[config.mk]
export PLATFORM = asap7
export DESIGN_NAME = dcp_tx_printer_flat
export DESIGN_NICKNAME = d
export VERILOG_FILES = /design/src/rtl/dcp_tx_printer_if.sv /design/src/rtl/dcp_tx_printer.sv /design/src/flat_wrapper.sv
export SDC_FILE = /design/constraint.sdc
export NUM_CORES = 1
export LEC_CHECK = 0
export BUFFER_PORTS_ARGS = -buffer_cell BUFx2_ASAP7_75t_R
export CORE_MARGIN = 1
export CORE_UTILIZATION = 52
export CORNER = TC
export CTS_BUF_LIST = BUFx8_ASAP7_75t_R BUFx16f_ASAP7_75t_R
export DETAILED_ROUTE_END_ITERATION = 8
export GPL_TIMING_DRIVEN = 1
export PLACE_DENSITY = 0.78
export SYNTH_ARGS = -nofsm -noshare
export SYNTH_HDL_FRONTEND = slang
export SYNTH_SLANG_ARGS = --single-unit
[constraint.sdc]
# times in ps, capacitances in fF
create_clock -name clk -period 312 [get_ports clk]
set_input_delay 15.6 -clock clk [delete_from_list [all_inputs] [get_ports clk]]
set_output_delay 15.6 -clock clk [all_outputs]
set_load 0.5 [all_outputs]
[src/rtl/dcp_tx_printer_if.sv]
// dcp_tx_printer_if: request/ack port from the command handlers plus the valid/ready byte stream to the UART.
interface dcp_tx_printer_if;
    logic        req_tx;
    logic        type_tx;
    logic [31:0] din_tx;
    logic        ack_tx;
    logic [7:0]  tx_data;
    logic        tx_vld;
    logic        tx_rdy;
    logic        busy;
    modport master (output req_tx, type_tx, din_tx, tx_rdy, input ack_tx, tx_data, tx_vld, busy);
    modport slave  (input req_tx, type_tx, din_tx, tx_rdy, output ack_tx, tx_data, tx_vld, busy);
endinterface

[src/rtl/dcp_tx_printer.sv]
// dcp_tx_printer: formats a handler TX request as a raw byte or 8 ASCII hex digits and streams it over valid/ready.
module dcp_tx_printer #(
    parameter bit UPPER_CASE = 1'b1,
    parameter bit HEX_SPACE  = 1'b1
) (
    input logic             clk,
    input logic             rst,
    dcp_tx_printer_if.slave bus
);
    typedef enum logic [1:0] {IDLE, SEND, ACK, WAITLO} state_t;
    state_t      state_q;
    logic [31:0] word_q;
    logic        type_q;
    logic [3:0]  idx_q, last_q;
    logic [7:0]  tx_data_q;
    logic        tx_vld_q, ack_q, busy_q;
    logic [3:0]  idx_d;
    assign idx_d = idx_q + 4'd1;
    function automatic logic [7:0] fmt_byte(input logic [31:0] w, input logic t, input logic [3:0] i);
        logic [3:0] n;
        n = 4'(w >> (5'd28 - {i[2:0], 2'b00}));
        if (!t) return w[7:0];
        if (i[3]) return 8'h20;
        return (n < 4'd10) ? 8'h30 + {4'h0, n} : (UPPER_CASE ? 8'h37 : 8'h57) + {4'h0, n};
    endfunction
    always_ff @(posedge clk or posedge rst) begin
        if (rst) begin
            state_q   <= IDLE;
            word_q    <= '0;
            type_q    <= 1'b0;
            idx_q     <= '0;
            last_q    <= '0;
            tx_data_q <= '0;
            tx_vld_q  <= 1'b0;
            ack_q     <= 1'b0;
            busy_q    <= 1'b0;
        end else begin
            case (state_q)
                IDLE: if (bus.req_tx) begin
                    word_q    <= bus.din_tx;
                    type_q    <= bus.type_tx;
                    idx_q     <= '0;
                    last_q    <= bus.type_tx ? (HEX_SPACE ? 4'd8 : 4'd7) : 4'd0;
                    tx_data_q <= fmt_byte(bus.din_tx, bus.type_tx, 4'd0);
                    tx_vld_q  <= 1'b1;
                    busy_q    <= 1'b1;
                    state_q   <= SEND;
                end
                SEND: if (bus.tx_rdy) begin
                    if (idx_q == last_q) begin
                        tx_vld_q <= 1'b0;
                        ack_q    <= 1'b1;
                        state_q  <= ACK;
                    end else begin
                        idx_q     <= idx_d;
                        tx_data_q <= fmt_byte(word_q, type_q, idx_d);
                    end
                end
                ACK: begin
                    ack_q   <= 1'b0;
                    state_q <= WAITLO;
                end
                // the handler's req stays high until it sees ack; wait for it to drop
                WAITLO: if (!bus.req_tx) begin
                    busy_q  <= 1'b0;
                    state_q <= IDLE;
                end
                default: state_q <= IDLE;
            endcase
        end
    end
    assign bus.tx_data = tx_data_q;
    assign bus.tx_vld  = tx_vld_q;
    assign bus.ack_tx  = ack_q;
    assign bus.busy    = busy_q;
endmodule

[src/flat_wrapper.sv]
// flat-port wrapper written by rule: the top's interface ports become plain ports
module dcp_tx_printer_flat 
#(
    parameter bit UPPER_CASE = 1'b1,
    parameter bit HEX_SPACE  = 1'b1
)
  (clk, rst, bus_req_tx, bus_type_tx, bus_din_tx, bus_tx_rdy, bus_ack_tx, bus_tx_data, bus_tx_vld, bus_busy);
  dcp_tx_printer_if bus_i ();
  input logic clk;
  input logic rst;
  input wire logic [$bits(bus_i.req_tx)-1:0] bus_req_tx;
  input wire logic [$bits(bus_i.type_tx)-1:0] bus_type_tx;
  input wire logic [$bits(bus_i.din_tx)-1:0] bus_din_tx;
  input wire logic [$bits(bus_i.tx_rdy)-1:0] bus_tx_rdy;
  output wire logic [$bits(bus_i.ack_tx)-1:0] bus_ack_tx;
  output wire logic [$bits(bus_i.tx_data)-1:0] bus_tx_data;
  output wire logic [$bits(bus_i.tx_vld)-1:0] bus_tx_vld;
  output wire logic [$bits(bus_i.busy)-1:0] bus_busy;
  assign bus_i.req_tx = bus_req_tx;
  assign bus_i.type_tx = bus_type_tx;
  assign bus_i.din_tx = bus_din_tx;
  assign bus_i.tx_rdy = bus_tx_rdy;
  assign bus_ack_tx = bus_i.ack_tx;
  assign bus_tx_data = bus_i.tx_data;
  assign bus_tx_vld = bus_i.tx_vld;
  assign bus_busy = bus_i.busy;
  dcp_tx_printer #(.UPPER_CASE(UPPER_CASE), .HEX_SPACE(HEX_SPACE)) u_core (.clk(clk), .rst(rst), .bus(bus_i));
endmodule
# ---- Word level (Yosys, flattened, before mapping)
# Cells that the tools add are included.
dict set report word_totals {
  register_bits 54
  input_bits 37
  wordCells 80
}
dict set report op_classes {
  eq_ne 9
  addsub 6
  n_reduce_logical 10
  mux 43
  n_shift 1
  order_cmp 2
}
# op n
set op_table {}
lappend op_table {{two-way mux 8 bit} 11}
lappend op_table {{>> shifter 32 x 5 -> 4 bit} 1}
lappend op_table {{adder 6 x 4 -> 7 bit (first input constant)} 4}
lappend op_table {{two-way mux 1 bit} 18}
lappend op_table {{two-way mux 4 bit} 4}
lappend op_table {{one-hot mux 8 bit (2 select lines)} 1}
lappend op_table {{AND reduction 4 bit} 3}
lappend op_table {{< comparator 4 bit (second input constant)} 2}
lappend op_table {{two-way mux 2 bit} 4}
lappend op_table {{inequality test 2 bit (second input constant)} 4}
lappend op_table {{one-hot mux 2 bit (4 select lines)} 1}
lappend op_table {{one-hot mux 4 bit (2 select lines)} 1}
lappend op_table {{one-hot mux 1 bit (2 select lines)} 3}
lappend op_table {{AND reduction 3 bit} 2}
lappend op_table {{nonzero test 2 bit} 3}
lappend op_table {{subtractor 5 bit (first input constant)} 1}
lappend op_table {{adder 4 x 1 -> 4 bit (second input constant)} 1}
lappend op_table {{== test 2 bit (second input constant)} 2}
lappend op_table {{== test 4 bit} 1}
lappend op_table {{== test 2 x 1 -> 1 bit (second input constant)} 1}
lappend op_table {{logical NOT 2 bit} 1}
lappend op_table {{inequality test 2 x 1 -> 1 bit (second input constant)} 1}
lappend op_table {{AND reduction 2 bit} 1}

# ---- Longest topological paths before layout
# Gate-level depths: netlist (run 1).
dict set report logic_depth {
  ltp_word 13
  mapped_depth 9
  depth_no_buf 7
}

# ---- Worst setup path after synthesis (run 1)
# No wires, ideal clock.
dict set report synth_timing {
  path_kind {register -> register}
  from {register u_core.idx_q[1]}
  to {register u_core.tx_data_q[0], in the netlist u_core.bus.tx_data[0]}
  arrival_time_ps 297.3
  path_buffers 2
  setup_slack_ps -4.9
  path_stages_with_launch 9
  synth_period_minus_slack_ps 316.9
  cell_sequence {DFFASRHQNx1 > BUFx6f > BUFx4f > OA211x2 > OR4x1 > AO32x1 > XOR2x2 > AO221x1 > OA211x2}
}
dict set report synth_between {
  elab_chain_cells 11
}
# item line_no
set synth_rtl {}
lappend synth_rtl {{from (decl)} dcp_tx_printer.sv:14} ;# logic [3:0] idx_q, last_q;
lappend synth_rtl {{from (signal assigned)} dcp_tx_printer.sv:55} ;# idx_q <= idx_d;
lappend synth_rtl {{branches (longest 11 deep; another with adder 6 x 4 -> 7 bit)} n/a}
lappend synth_rtl {{to (signal assigned)} dcp_tx_printer.sv:44} ;# tx_data_q <= fmt_byte(bus.din_tx, bus.type_tx, 4'd0);
lappend synth_rtl {{to (signal assigned)} dcp_tx_printer.sv:56} ;# tx_data_q <= fmt_byte(word_q, type_q, idx_d);
lappend synth_rtl {{to (decl)} dcp_tx_printer.sv:15} ;# logic [7:0] tx_data_q;
# Parallel ways; which one is timed is not known. The select of a mux whose other input is x is not followed.
# A chain may end at the register's enable or synchronous reset.

# ---- Final worst setup path (run 1)
# Same ends and word-level chain as after synthesis.

==> flow_metrics.tcl, run 1 <==
set metrics [dict create \
    status "finished with violations" \
    violations "hold timing, setup timing" \
    layout_common_cells "BUFx2, DFFASRHQNx1, TIEHIx1" \
    place_ws_ps -10.27 \
    slowest_stage "DFFASRHQNx1" \
    rsz0062_at_grt "true" \
    power.leakage_nw 38.57 \
    relSlewSlack_pct 32.06 \
    yosysWarnings 1 \
    portBuffers 47 \
    crit_path_max_incr_delay_ps 62 \
    grt-ovfl-total 0 \
    finalNetCount 493 \
    vias_per_cell 6.488 \
    die-area_um2 123.7 \
    fin_ws_ps -12.06 \
    setup_viol 4 \
    cp_max_fo 29 \
    worstHoldPathCells 4 \
    hold_viol_final 1 \
    cp_top_family "compound AO/OA/AOI/OAI gates" \
    power.internal_uw 862.1 \
    syn_avg_cell_area_um2 0.1374 \
    worstHoldPathType "primary input to flip-flop" \
    path_cells "BUFx10 > OR2x2 > XOR2x2 > OA21x2 > AO32x1 > XOR2x2 > AO221x1 > OA211x2" \
    crit_top_cell "XOR2x2" \
    skew_ps 3.551 \
    netSwitchingFraction_pct 36.57 \
    yosys.area.top_type "DFFASRHQNx1" \
    rows 33 \
    holdWs_ps -0.03680 \
    numCtsBuffers 5 \
    holdCritStartpoint "bus_din_tx[26]" \
    clk_pin_slew_ps 21 \
    die_y_um 11.12 \
    crit_type "flip-flop to flip-flop" \
    crit_buf_inv 1 \
    reg2reg_slack_ps -12 \
    first_pass_iters 4 \
    syn-cell-area_um2 43.27 \
    cts_tree "done" \
    cts_sinks 50 \
    initial_core_util_pct 53.53 \
    die_x_um 11.12 \
    pwr-share-seq_pct 29.0 \
    r2r_cells 8 \
    syn2layout_area_growth_pct 27.19 \
    fin_setup_tns_ps -16.81 \
    drive_above_1_share_pct 46.17 \
    yosysSeqAreaShare_pct 43.80 \
    p_clk_share_pct 9.3 \
    ys_top_cells_by_area "DFFASRHQNx1, OA21x2, NAND2x1" \
    synthCells 315 \
    final_common_cell "BUFx2" \
    ys_ff_latch 50 \
    antennaDiodeCount 0 \
    period_needed_ps 324.1 \
    period_share_pct 103.9 \
    drt-total-wl_um 905 \
    clockRootBuffer "BUFx8" \
    worst_pin_slew_ps 217.4 \
    slew_viol_final 0 \
    p_comb_share_pct 61.8 \
    grt_max_degree 51 \
    reg2reg_from "u_core.idx_q[1]" \
    core_um2 80.83 \
    synth_top_area_share_pct 43.80 \
    arrival_ps 370 \
    power_switching_uw 497.1 \
    synth_cell_types 30 \
    clock.fmax_ghz 3.086 \
    grt_pass1_vias 2991 \
    drc 0 \
    routedWlPerCell_um 1.730 \
    gp_congestion 0.6164 \
    drv_cap 0 \
    insertion_delay_ps 50 \
    dp_hpwl_um 676.7 \
    p_per_area_mw_per_mm2 24700 \
    grt_pass1_wl_um 1434 \
    ant_nets 0 \
    vias 3393 \
    startpoint_type "flip-flop" \
    r2r-end "u_core.bus.tx_data[0]" \
    detail_route.iter0.violations 62 \
    min_to "u_core.word_q[26]" \
    endpoint_kind "flip-flop" \
    io_pins 48 \
    clock_path_buffers 2 \
    crit_required_ps 358 \
    grt_usage_pct 9.123 \
    htree_levels 2 \
    ir_drop_v 0.007180 \
]
-- layout make-up --
type,count,area [um2]
Clock inverter,3,0.2479
Inverter,44,1.939
Tie cell,50,2.187
Timing Repair Buffer,100,7.902
Fill cell,442,25.79
Multi-Input combinational cell,205,21.01
Sequential cell,50,18.95
Tap cell,66,1.925
Clock buffer,5,0.8748
-- worst max-delay path by stage --
stage | from | slack [ps] | to | cells past startpoint
after floorplan | u_core.idx_q[1] | -4 | u_core.bus.tx_data[0] | 9
after global placement | u_core.idx_q[1] | -6 | u_core.bus.tx_data[0] | 8
after detailed placement | u_core.idx_q[1] | -10 | u_core.bus.tx_data[0] | 8
after CTS | u_core.idx_q[1] | -12 | u_core.bus.tx_data[0] | 8
after global routing | u_core.idx_q[1] | -18 | u_core.bus.tx_data[0] | 8
final | u_core.idx_q[1] | -12 | u_core.bus.tx_data[0] | 8
-- worst register-to-register path, stage delays in order (launching register included) --
cell and delay (ps):
DFFASRHQNx1 62, BUFx10 36, OR2x2 34, XOR2x2 39, OA21x2 25, AO32x1 33
XOR2x2 31, AO221x1 27, OA211x2 35
-- Yosys cell counts (all sizes together) --
library cell  instances
AND2                  8
AND3                  7
AND4                  1
AO21                 12
AO22                  2
AO221                 4
AO32                  3
AOI21                 7
BUF                  15
DFFASRHQN            50
INV                  44
NAND2                39
NAND3                 1
NOR2                 10
NOR3                  1
OA21                 42
OA211                22
OA22                  1
OAI21                 4
OAI22                 3
OR2                  19
OR3                   8
OR4                   3
TIEHI                 1
XNOR2                 4
XOR2                  4
-- metal layers --
layer | wire, um | global-route usage [%] | share of wire, % | vias to the layer above
M1 | - | - | - | 1283
M3 | 460 | 18.71 | 51 | 210
M2 | 321 | 20.29 | 35 | 1860
M5 | 36 | 2.815 | 4.0 | 0
M7 | 0 | 0 | 0 | -
M4 | 86 | 2.645 | 9.5 | 40
M6 | 0 | 0 | 0 | 0
-- cell families (layout without fill, tap and decap cells) --
family	Yosys count	count (layout)	synth area share [%]
AO/OA/AOI/OAI	100	100	25.37
XOR/XNOR	8	8	2.965
buffers and inverters	59	152	7.682
flip-flops	50	50	43.80
other	1	50	0.1011
AND/OR/NAND/NOR	97	97	20.08
-- flip-flops by register name, summed over array words and instances (netlist names) --
| name | cells |
|---|---|
| u_core.bus.busy | 1 |
| u_core.state_q | 2 |
| u_core.idx_q | 4 |
| u_core.word_q | 32 |
| u_core.bus.tx_vld | 1 |
| u_core.last_q | 1 |
| u_core.bus.ack_tx | 1 |
| u_core.bus.tx_data | 8 |
-- stage by stage --
stage          util, %  hold WS, ps  total power [mW]  area (um2)  std cells
4_1_cts          68.02       0.5867             1.352       54.98        523
3_3_place_gp     63.83        39.36             1.201       51.60        486
3_5_place_dp     63.83        39.82             1.214       51.60        486
2_1_floorplan        -        21.47             1.061       45.45        364
5_1_grt          68.09       0.7254             1.404       55.04        523
6_report         68.09     -0.03680             1.359       55.04        523
-- power groups by stage --
stage                     Sequential, mW  Clock (mW)  Combinational, mW
after floorplan                    0.387           0              0.674
after global placement             0.398           0              0.803
after detailed placement           0.399           0              0.814
after CTS                          0.394       0.127              0.831
after global routing               0.398       0.132              0.873
final                              0.394       0.126              0.840
-- repair_timing --
item | in CTS | in global routing
setup endpoints to repair | 4 | 7
hold buffers | 29 | 0
gates resized for setup | 3 | 1
pin swaps | 0 | 3
gates cloned | 0 | 0
hold endpoints to repair | 30 | 0
setup buffers | 0 | 0
Note: power is estimated with default switching activity, not from simulation.
==> inputs of run 2 (changes only) <==
CORE_ASPECT_RATIO = 1.5   (was not set)
==> run 2 against run 1 <==
  * The run ends with setup timing unresolved
  * Critical path depth is the same
  * First-iteration DRC count increased by 16%
  * Register-to-register slack lost 12 ps
  * Wire length fell by 5.1%
  * Combinational power is 1% higher
  * Sequential share of layout area down 0.46 points
  * Clock-buffer cell count stayed put
  * Final area grew 1.4%
  * Worst hold slack better by 1.4 ps
==> flow_metrics.tcl, run 2 (synthesized netlist as in run 1, its figures left out) <==
set metrics [dict create \
    portBuffers 47 \
    slew_viol_final 0 \
    worstHoldPathType "primary input to flip-flop" \
    startpoint_type "flip-flop" \
    relSlewSlack_pct 31.62 \
    layout_common_cells "BUFx2, DFFASRHQNx1, TIEHIx1" \
    grt_usage_pct 8.619 \
    drive_above_1_share_pct 46.65 \
    p_comb_share_pct 62.5 \
    rsz0062_at_grt "true" \
    netSwitchingFraction_pct 35.80 \
    p_clk_share_pct 8.7 \
    power.leakage_nw 38.73 \
    largest_reg_flops 32 \
    place_ws_ps -19.14 \
    endpoint_kind "flip-flop" \
    top_register "u_core.word_q" \
    hold_viol_final 0 \
    drt-total-wl_um 859 \
    arrival_ps 368 \
    cts_tree "done" \
    fin_ws_ps -23.88 \
    vias_per_cell 6.053 \
    holdWs_ps 1.381 \
    worstHoldPathCells 3 \
    ir_drop_v 0.006313 \
    power_switching_uw 487.3 \
    clock_path_buffers 2 \
    multi_input_area_um2 20.95 \
    cp_max_fo 13 \
    grt_max_degree 51 \
    die_y_um 13.17 \
    grt-ovfl-total 0 \
    seq_area_um2 18.95 \
    period_share_pct 107.7 \
    crit_path_max_incr_delay_ps 72 \
    r2r_cells 8 \
    routedWlPerCell_um 1.576 \
    core_um2 81.90 \
    period_needed_ps 335.9 \
    slowest_stage "DFFASRHQNx1" \
    clockRootBuffer "BUFx8" \
    clk_pin_slew_ps 17 \
    numCtsBuffers 5 \
    worst_pin_slew_ps 218.8 \
    crit_start "u_core.idx_q[1]" \
    fin_setup_tns_ps -47.04 \
    die-area_um2 124.4 \
    fill_cells 482 \
    crit_top_cell "OA211x2" \
    initial_core_util_pct 52.84 \
    detail_route.iter0.violations 72 \
    min_to "u_core.state_q[1]" \
    p_per_area_mw_per_mm2 24400 \
    violations "setup timing" \
    final_common_cell "BUFx2" \
    status "finished with violations" \
    htree_levels 2 \
    cts_sinks 50 \
    io_pins 48 \
    ant_nets 0 \
    syn2layout_area_growth_pct 28.91 \
    path_cells "BUFx6f > NAND2x1 > OA211x2 > OR4x1 > AO32x1 > XOR2x2 > AO221x1 > OA211x2" \
    r2r-end "u_core.bus.tx_data[0]" \
    die_x_um 9.448 \
    setup_viol 6 \
    first_pass_iters 4 \
    reg2reg_slack_ps -24 \
    drc 0 \
    skew_ps 2.150 \
    drv_cap 0 \
    cp_top_family "compound AO/OA/AOI/OAI gates" \
    crit_type "flip-flop to flip-flop" \
    crit_buf_inv 1 \
    finalNetCount 499 \
    power.internal_uw 873.9 \
    insertion_delay_ps 49 \
    grt_pass1_wl_um 1386 \
    antennaDiodeCount 0 \
    vias 3299 \
    pwr-share-seq_pct 28.7 \
    reg2reg_from "u_core.idx_q[1]" \
    dp_hpwl_um 657.6 \
    crit_required_ps 344 \
    gp_congestion 0.5745 \
    fin_util_pct 68.11 \
    grt_pass1_vias 3061 \
    rows 41 \
    clock.fmax_ghz 2.977 \
    holdCritStartpoint "bus_tx_rdy" \
]
==> run 2: worst max-delay path by stage <==
stage          depth (start not counted)               endpoint  slack (ps)
2_1_floorplan                          9  u_core.bus.tx_data[0]          -4
3_5_place_dp                           8  u_core.bus.tx_data[0]         -19
4_1_cts                                8  u_core.bus.tx_data[0]         -22
6_report                               8  u_core.bus.tx_data[0]         -24
3_3_place_gp                           8  u_core.bus.tx_data[0]         -16
5_1_grt                                8  u_core.bus.tx_data[0]         -27
==> run 2: power by group through the flow <==
stage               registers [mW]  clock network (mW)  logic (mW)
global placement             0.395                   0       0.818
detailed placement           0.396                   0       0.828
CTS                          0.391               0.121       0.837
global route                 0.397               0.125       0.888
finish                       0.391               0.119       0.851
floorplan                    0.387                   0       0.674
==> run 2: cell type report <==
type | instances | share of cell area, %
well taps | 82 | 4.286
flip-flops and latches | 50 | 33.98
inverters | 44 | 3.476
tie cells | 50 | 3.921
clock inverters | 3 | 0.3398
clock buffers | 5 | 1.568
repair buffers | 106 | 14.87
multi-input cells | 205 | 37.56
==> run 2: worst reg2reg max path, delay by kind of cell, from the launching register on <==
family,cells,stage delay [ps]
flops,1,72
buf+inv,1,32
compound gates,4,127
xor+xnor,1,37
simple gates,2,51
==> run 2: per-stage QoR <==
step / total power, mW / instance area (um2) / instances
6_report: 1.361 / 55.78 / 545
5_1_grt: 1.410 / 55.78 / 545
4_1_cts: 1.349 / 55.43 / 541
3_5_place_dp: 1.225 / 52.33 / 505
3_3_place_gp: 1.213 / 52.33 / 505
2_1_floorplan: 1.061 / 45.45 / 364
==> run 2: per-layer routing <==
metal  wire (um)  share of wire (%)  track usage (%)
M2           280                 33            16.75
M3           459                 53            18.56
M4            66                7.7            2.538
M5            52                6.1            4.189
M6             0                  0                0
M7             0                  0                0
==> run 2: timing repair <==
item                                    in CTS  in global routing
pin swaps                                    1                  1
resized for setup                            0                  1
endpoints found under the setup margin       5                  8
gates cloned                                 0                  1
hold buffers                                28                  0
setup buffers                                0                  3
endpoints found under the hold margin       29                  0
==> inputs of run 3 (changes only) <==
BUFFER_PORTS_ARGS = -buffer_cell BUFx4_ASAP7_75t_R   (was -buffer_cell BUFx2_ASAP7_75t_R)
CORE_MARGIN = 0.5   (was 1)
==> run 3 against run 2 <==
  * The run still ends with setup timing unresolved
  * Critical path type unchanged
  * Critical endpoint unchanged
  * Combinational power increased by 6.3%
  * Critical path depth up 1
  * Setup slack worse by 1.1 ps
  * Non-clock buffer count increased by 5
  * Fmax down 0.32%
  * Final area increased by 4.1%
  * Via count rose by 2.2%
  * Global-route usage grew 2.8 points
  * Clock skew is 1.3 ps higher
  * Power increased by 4.5%
  * Sequential share of layout area is 1.3 points lower
==> flow_metrics.tcl, run 3 (synthesized netlist as in run 1, its figures left out) <==
set metrics [dict create \
    status "finished with violations" \
    violations "setup timing" \
    seq_area_um2 18.95 \
    relSlewSlack_pct 34.22 \
    core_um2 81.90 \
    p_per_area_mw_per_mm2 24490 \
    dr_wl_m3_um 514 \
    drv_cap 0 \
    grt-ovfl-total 0 \
    htree_levels 2 \
    period_needed_ps 337.0 \
    grt_usage_pct 11.42 \
    worstHoldPathType "primary input to flip-flop" \
    clock_path_buffers 2 \
    startpoint_type "flip-flop" \
    crit_path_max_incr_delay_ps 64 \
    die_x_um 8.448 \
    vias 3372 \
    die_y_um 12.17 \
    antennaDiodeCount 0 \
    ir_drop_v 0.006250 \
    hold_viol_final 0 \
    multi_input_area_um2 21.01 \
    cts_sinks 50 \
    portBuffers 47 \
    cp_max_fo 6 \
    fin_util_pct 70.93 \
    grt_pass1_vias 3177 \
    crit_type "flip-flop to flip-flop" \
    period_share_pct 108.0 \
    setup_viol 7 \
    top_register "u_core.word_q" \
    io_pins 48 \
    drc 0 \
    finalNetCount 504 \
    fin_ws_ps -24.95 \
    path_cells "BUFx3 > BUFx6f > OR2x2 > XOR2x2 > OA21x2 > AO32x1 > XOR2x2 > AO221x1 > OA211x2" \
    rows 41 \
    grt_max_degree 51 \
    holdWs_ps 5.988 \
    largest_reg_flops 32 \
    die-area_um2 102.8 \
    crit_top_cell "XOR2x2" \
    initial_core_util_pct 52.84 \
    routedWlPerCell_um 1.642 \
    arrival_ps 380 \
    endpoint_kind "flip-flop" \
    worst_pin_slew_ps 210.5 \
    drive_above_1_share_pct 47.22 \
    clk_pin_slew_ps 18 \
    wl_m2_um 289 \
    clockRootBuffer "BUFx8" \
    syn2layout_area_growth_pct 34.23 \
    numCtsBuffers 5 \
    layout_common_cells "DFFASRHQNx1, TIEHIx1, BUFx4" \
    slew_viol_final 0 \
    route.m4.wl_um 48 \
    first_pass_iters 4 \
    drt-total-wl_um 903 \
    gp_congestion 0.6317 \
    grt_pass1_wl_um 1444 \
    insertion_delay_ps 50 \
    cts_tree "done" \
    dp_hpwl_um 676.4 \
    vias_per_cell 6.131 \
    slowest_stage "DFFASRHQNx1" \
    ant_nets 0 \
    fill_cells 456 \
    detail_route.iter0.violations 37 \
    skew_ps 3.414 \
    place_ws_ps -14.83 \
    clock.fmax_ghz 2.968 \
    rsz0062_at_grt "true" \
    crit_required_ps 355 \
    power.leakage_nw 42.90 \
]
==> run 3: worst max-delay path: cells and delay by family (launching register included) <==
kind,cells,cell delay [ps]
simple gates,1,27
flops,1,64
xor+xnor,2,69
buf+inv,2,50
compound gates,4,120
==> run 3: through the flow <==
| step | power (mW) | instances | cell area [um2] | setup TNS (ps) |
|---|---|---|---|---|
| 3_3_place_gp | 1.232 | 506 | 53.90 | -16.15 |
| 6_report | 1.422 | 550 | 58.09 | -77.41 |
| 3_5_place_dp | 1.246 | 506 | 53.90 | -30.68 |
| 5_1_grt | 1.468 | 550 | 58.09 | -121.1 |
| 4_1_cts | 1.403 | 546 | 57.63 | -33.14 |
| 2_1_floorplan | 1.061 | 364 | 45.45 | -4.096 |
==> run 3: power by group <==
part	switching [mW]	internal [mW]	leakage, nW
registers	0.0574	0.334	9.18
clock network	0.0598	0.0669	1.51
logic	0.383	0.521	32.2
total	0.500	0.922	42.9
==> run 3: timing repair <==
item                                   CTS  global route
gates cloned                             3             0
setup endpoints to repair                6             9
pin swaps                                4             7
endpoints found under the hold margin   27             1
setup buffers                            2             3
gates resized for setup                  6             2
hold buffers                            27             1
==> run 3: final timing paths <==
| check | startpoint | end | slack (ps) | depth (start not counted) |
|---|---|---|---|---|
| min reg2reg | u_core.bus.tx_data[5] | u_core.bus.tx_data[5] | 58 | 1 |
| max | u_core.idx_q[1] | u_core.bus.tx_data[0] | -25 | 9 |
| min in group asynchronous | rst | u_core.word_q[30] | 20 | 2 |
| max reg2reg | u_core.idx_q[1] | u_core.bus.tx_data[0] | -25 | 9 |
| min | bus_tx_rdy | u_core.state_q[1] | 6 | 3 |
| max in group asynchronous | rst | u_core.word_q[15] | 250 | 2 |
==> run 3: cell type report <==
class / count / area share [%]
Clock buffer: 6 / 1.807
Clock inverter: 2 / 0.1757
Inverter: 44 / 3.338
Multi-Input combinational cell: 205 / 36.17
Sequential cell: 50 / 32.63
Tap cell: 82 / 4.116
Tie cell: 50 / 3.765
Timing Repair Buffer: 111 / 18.00
==> run 3: metal layers <==
metal | GRT usage (%) | vias up | share of wire (%)
M7 | 0 | - | 0
M6 | 0 | 0 | 0
M5 | 5.608 | 0 | 5.5
M4 | 2.412 | 47 | 5.3
M3 | 25.52 | 157 | 57
M2 | 22.08 | 1863 | 32
M1 | - | 1305 | -
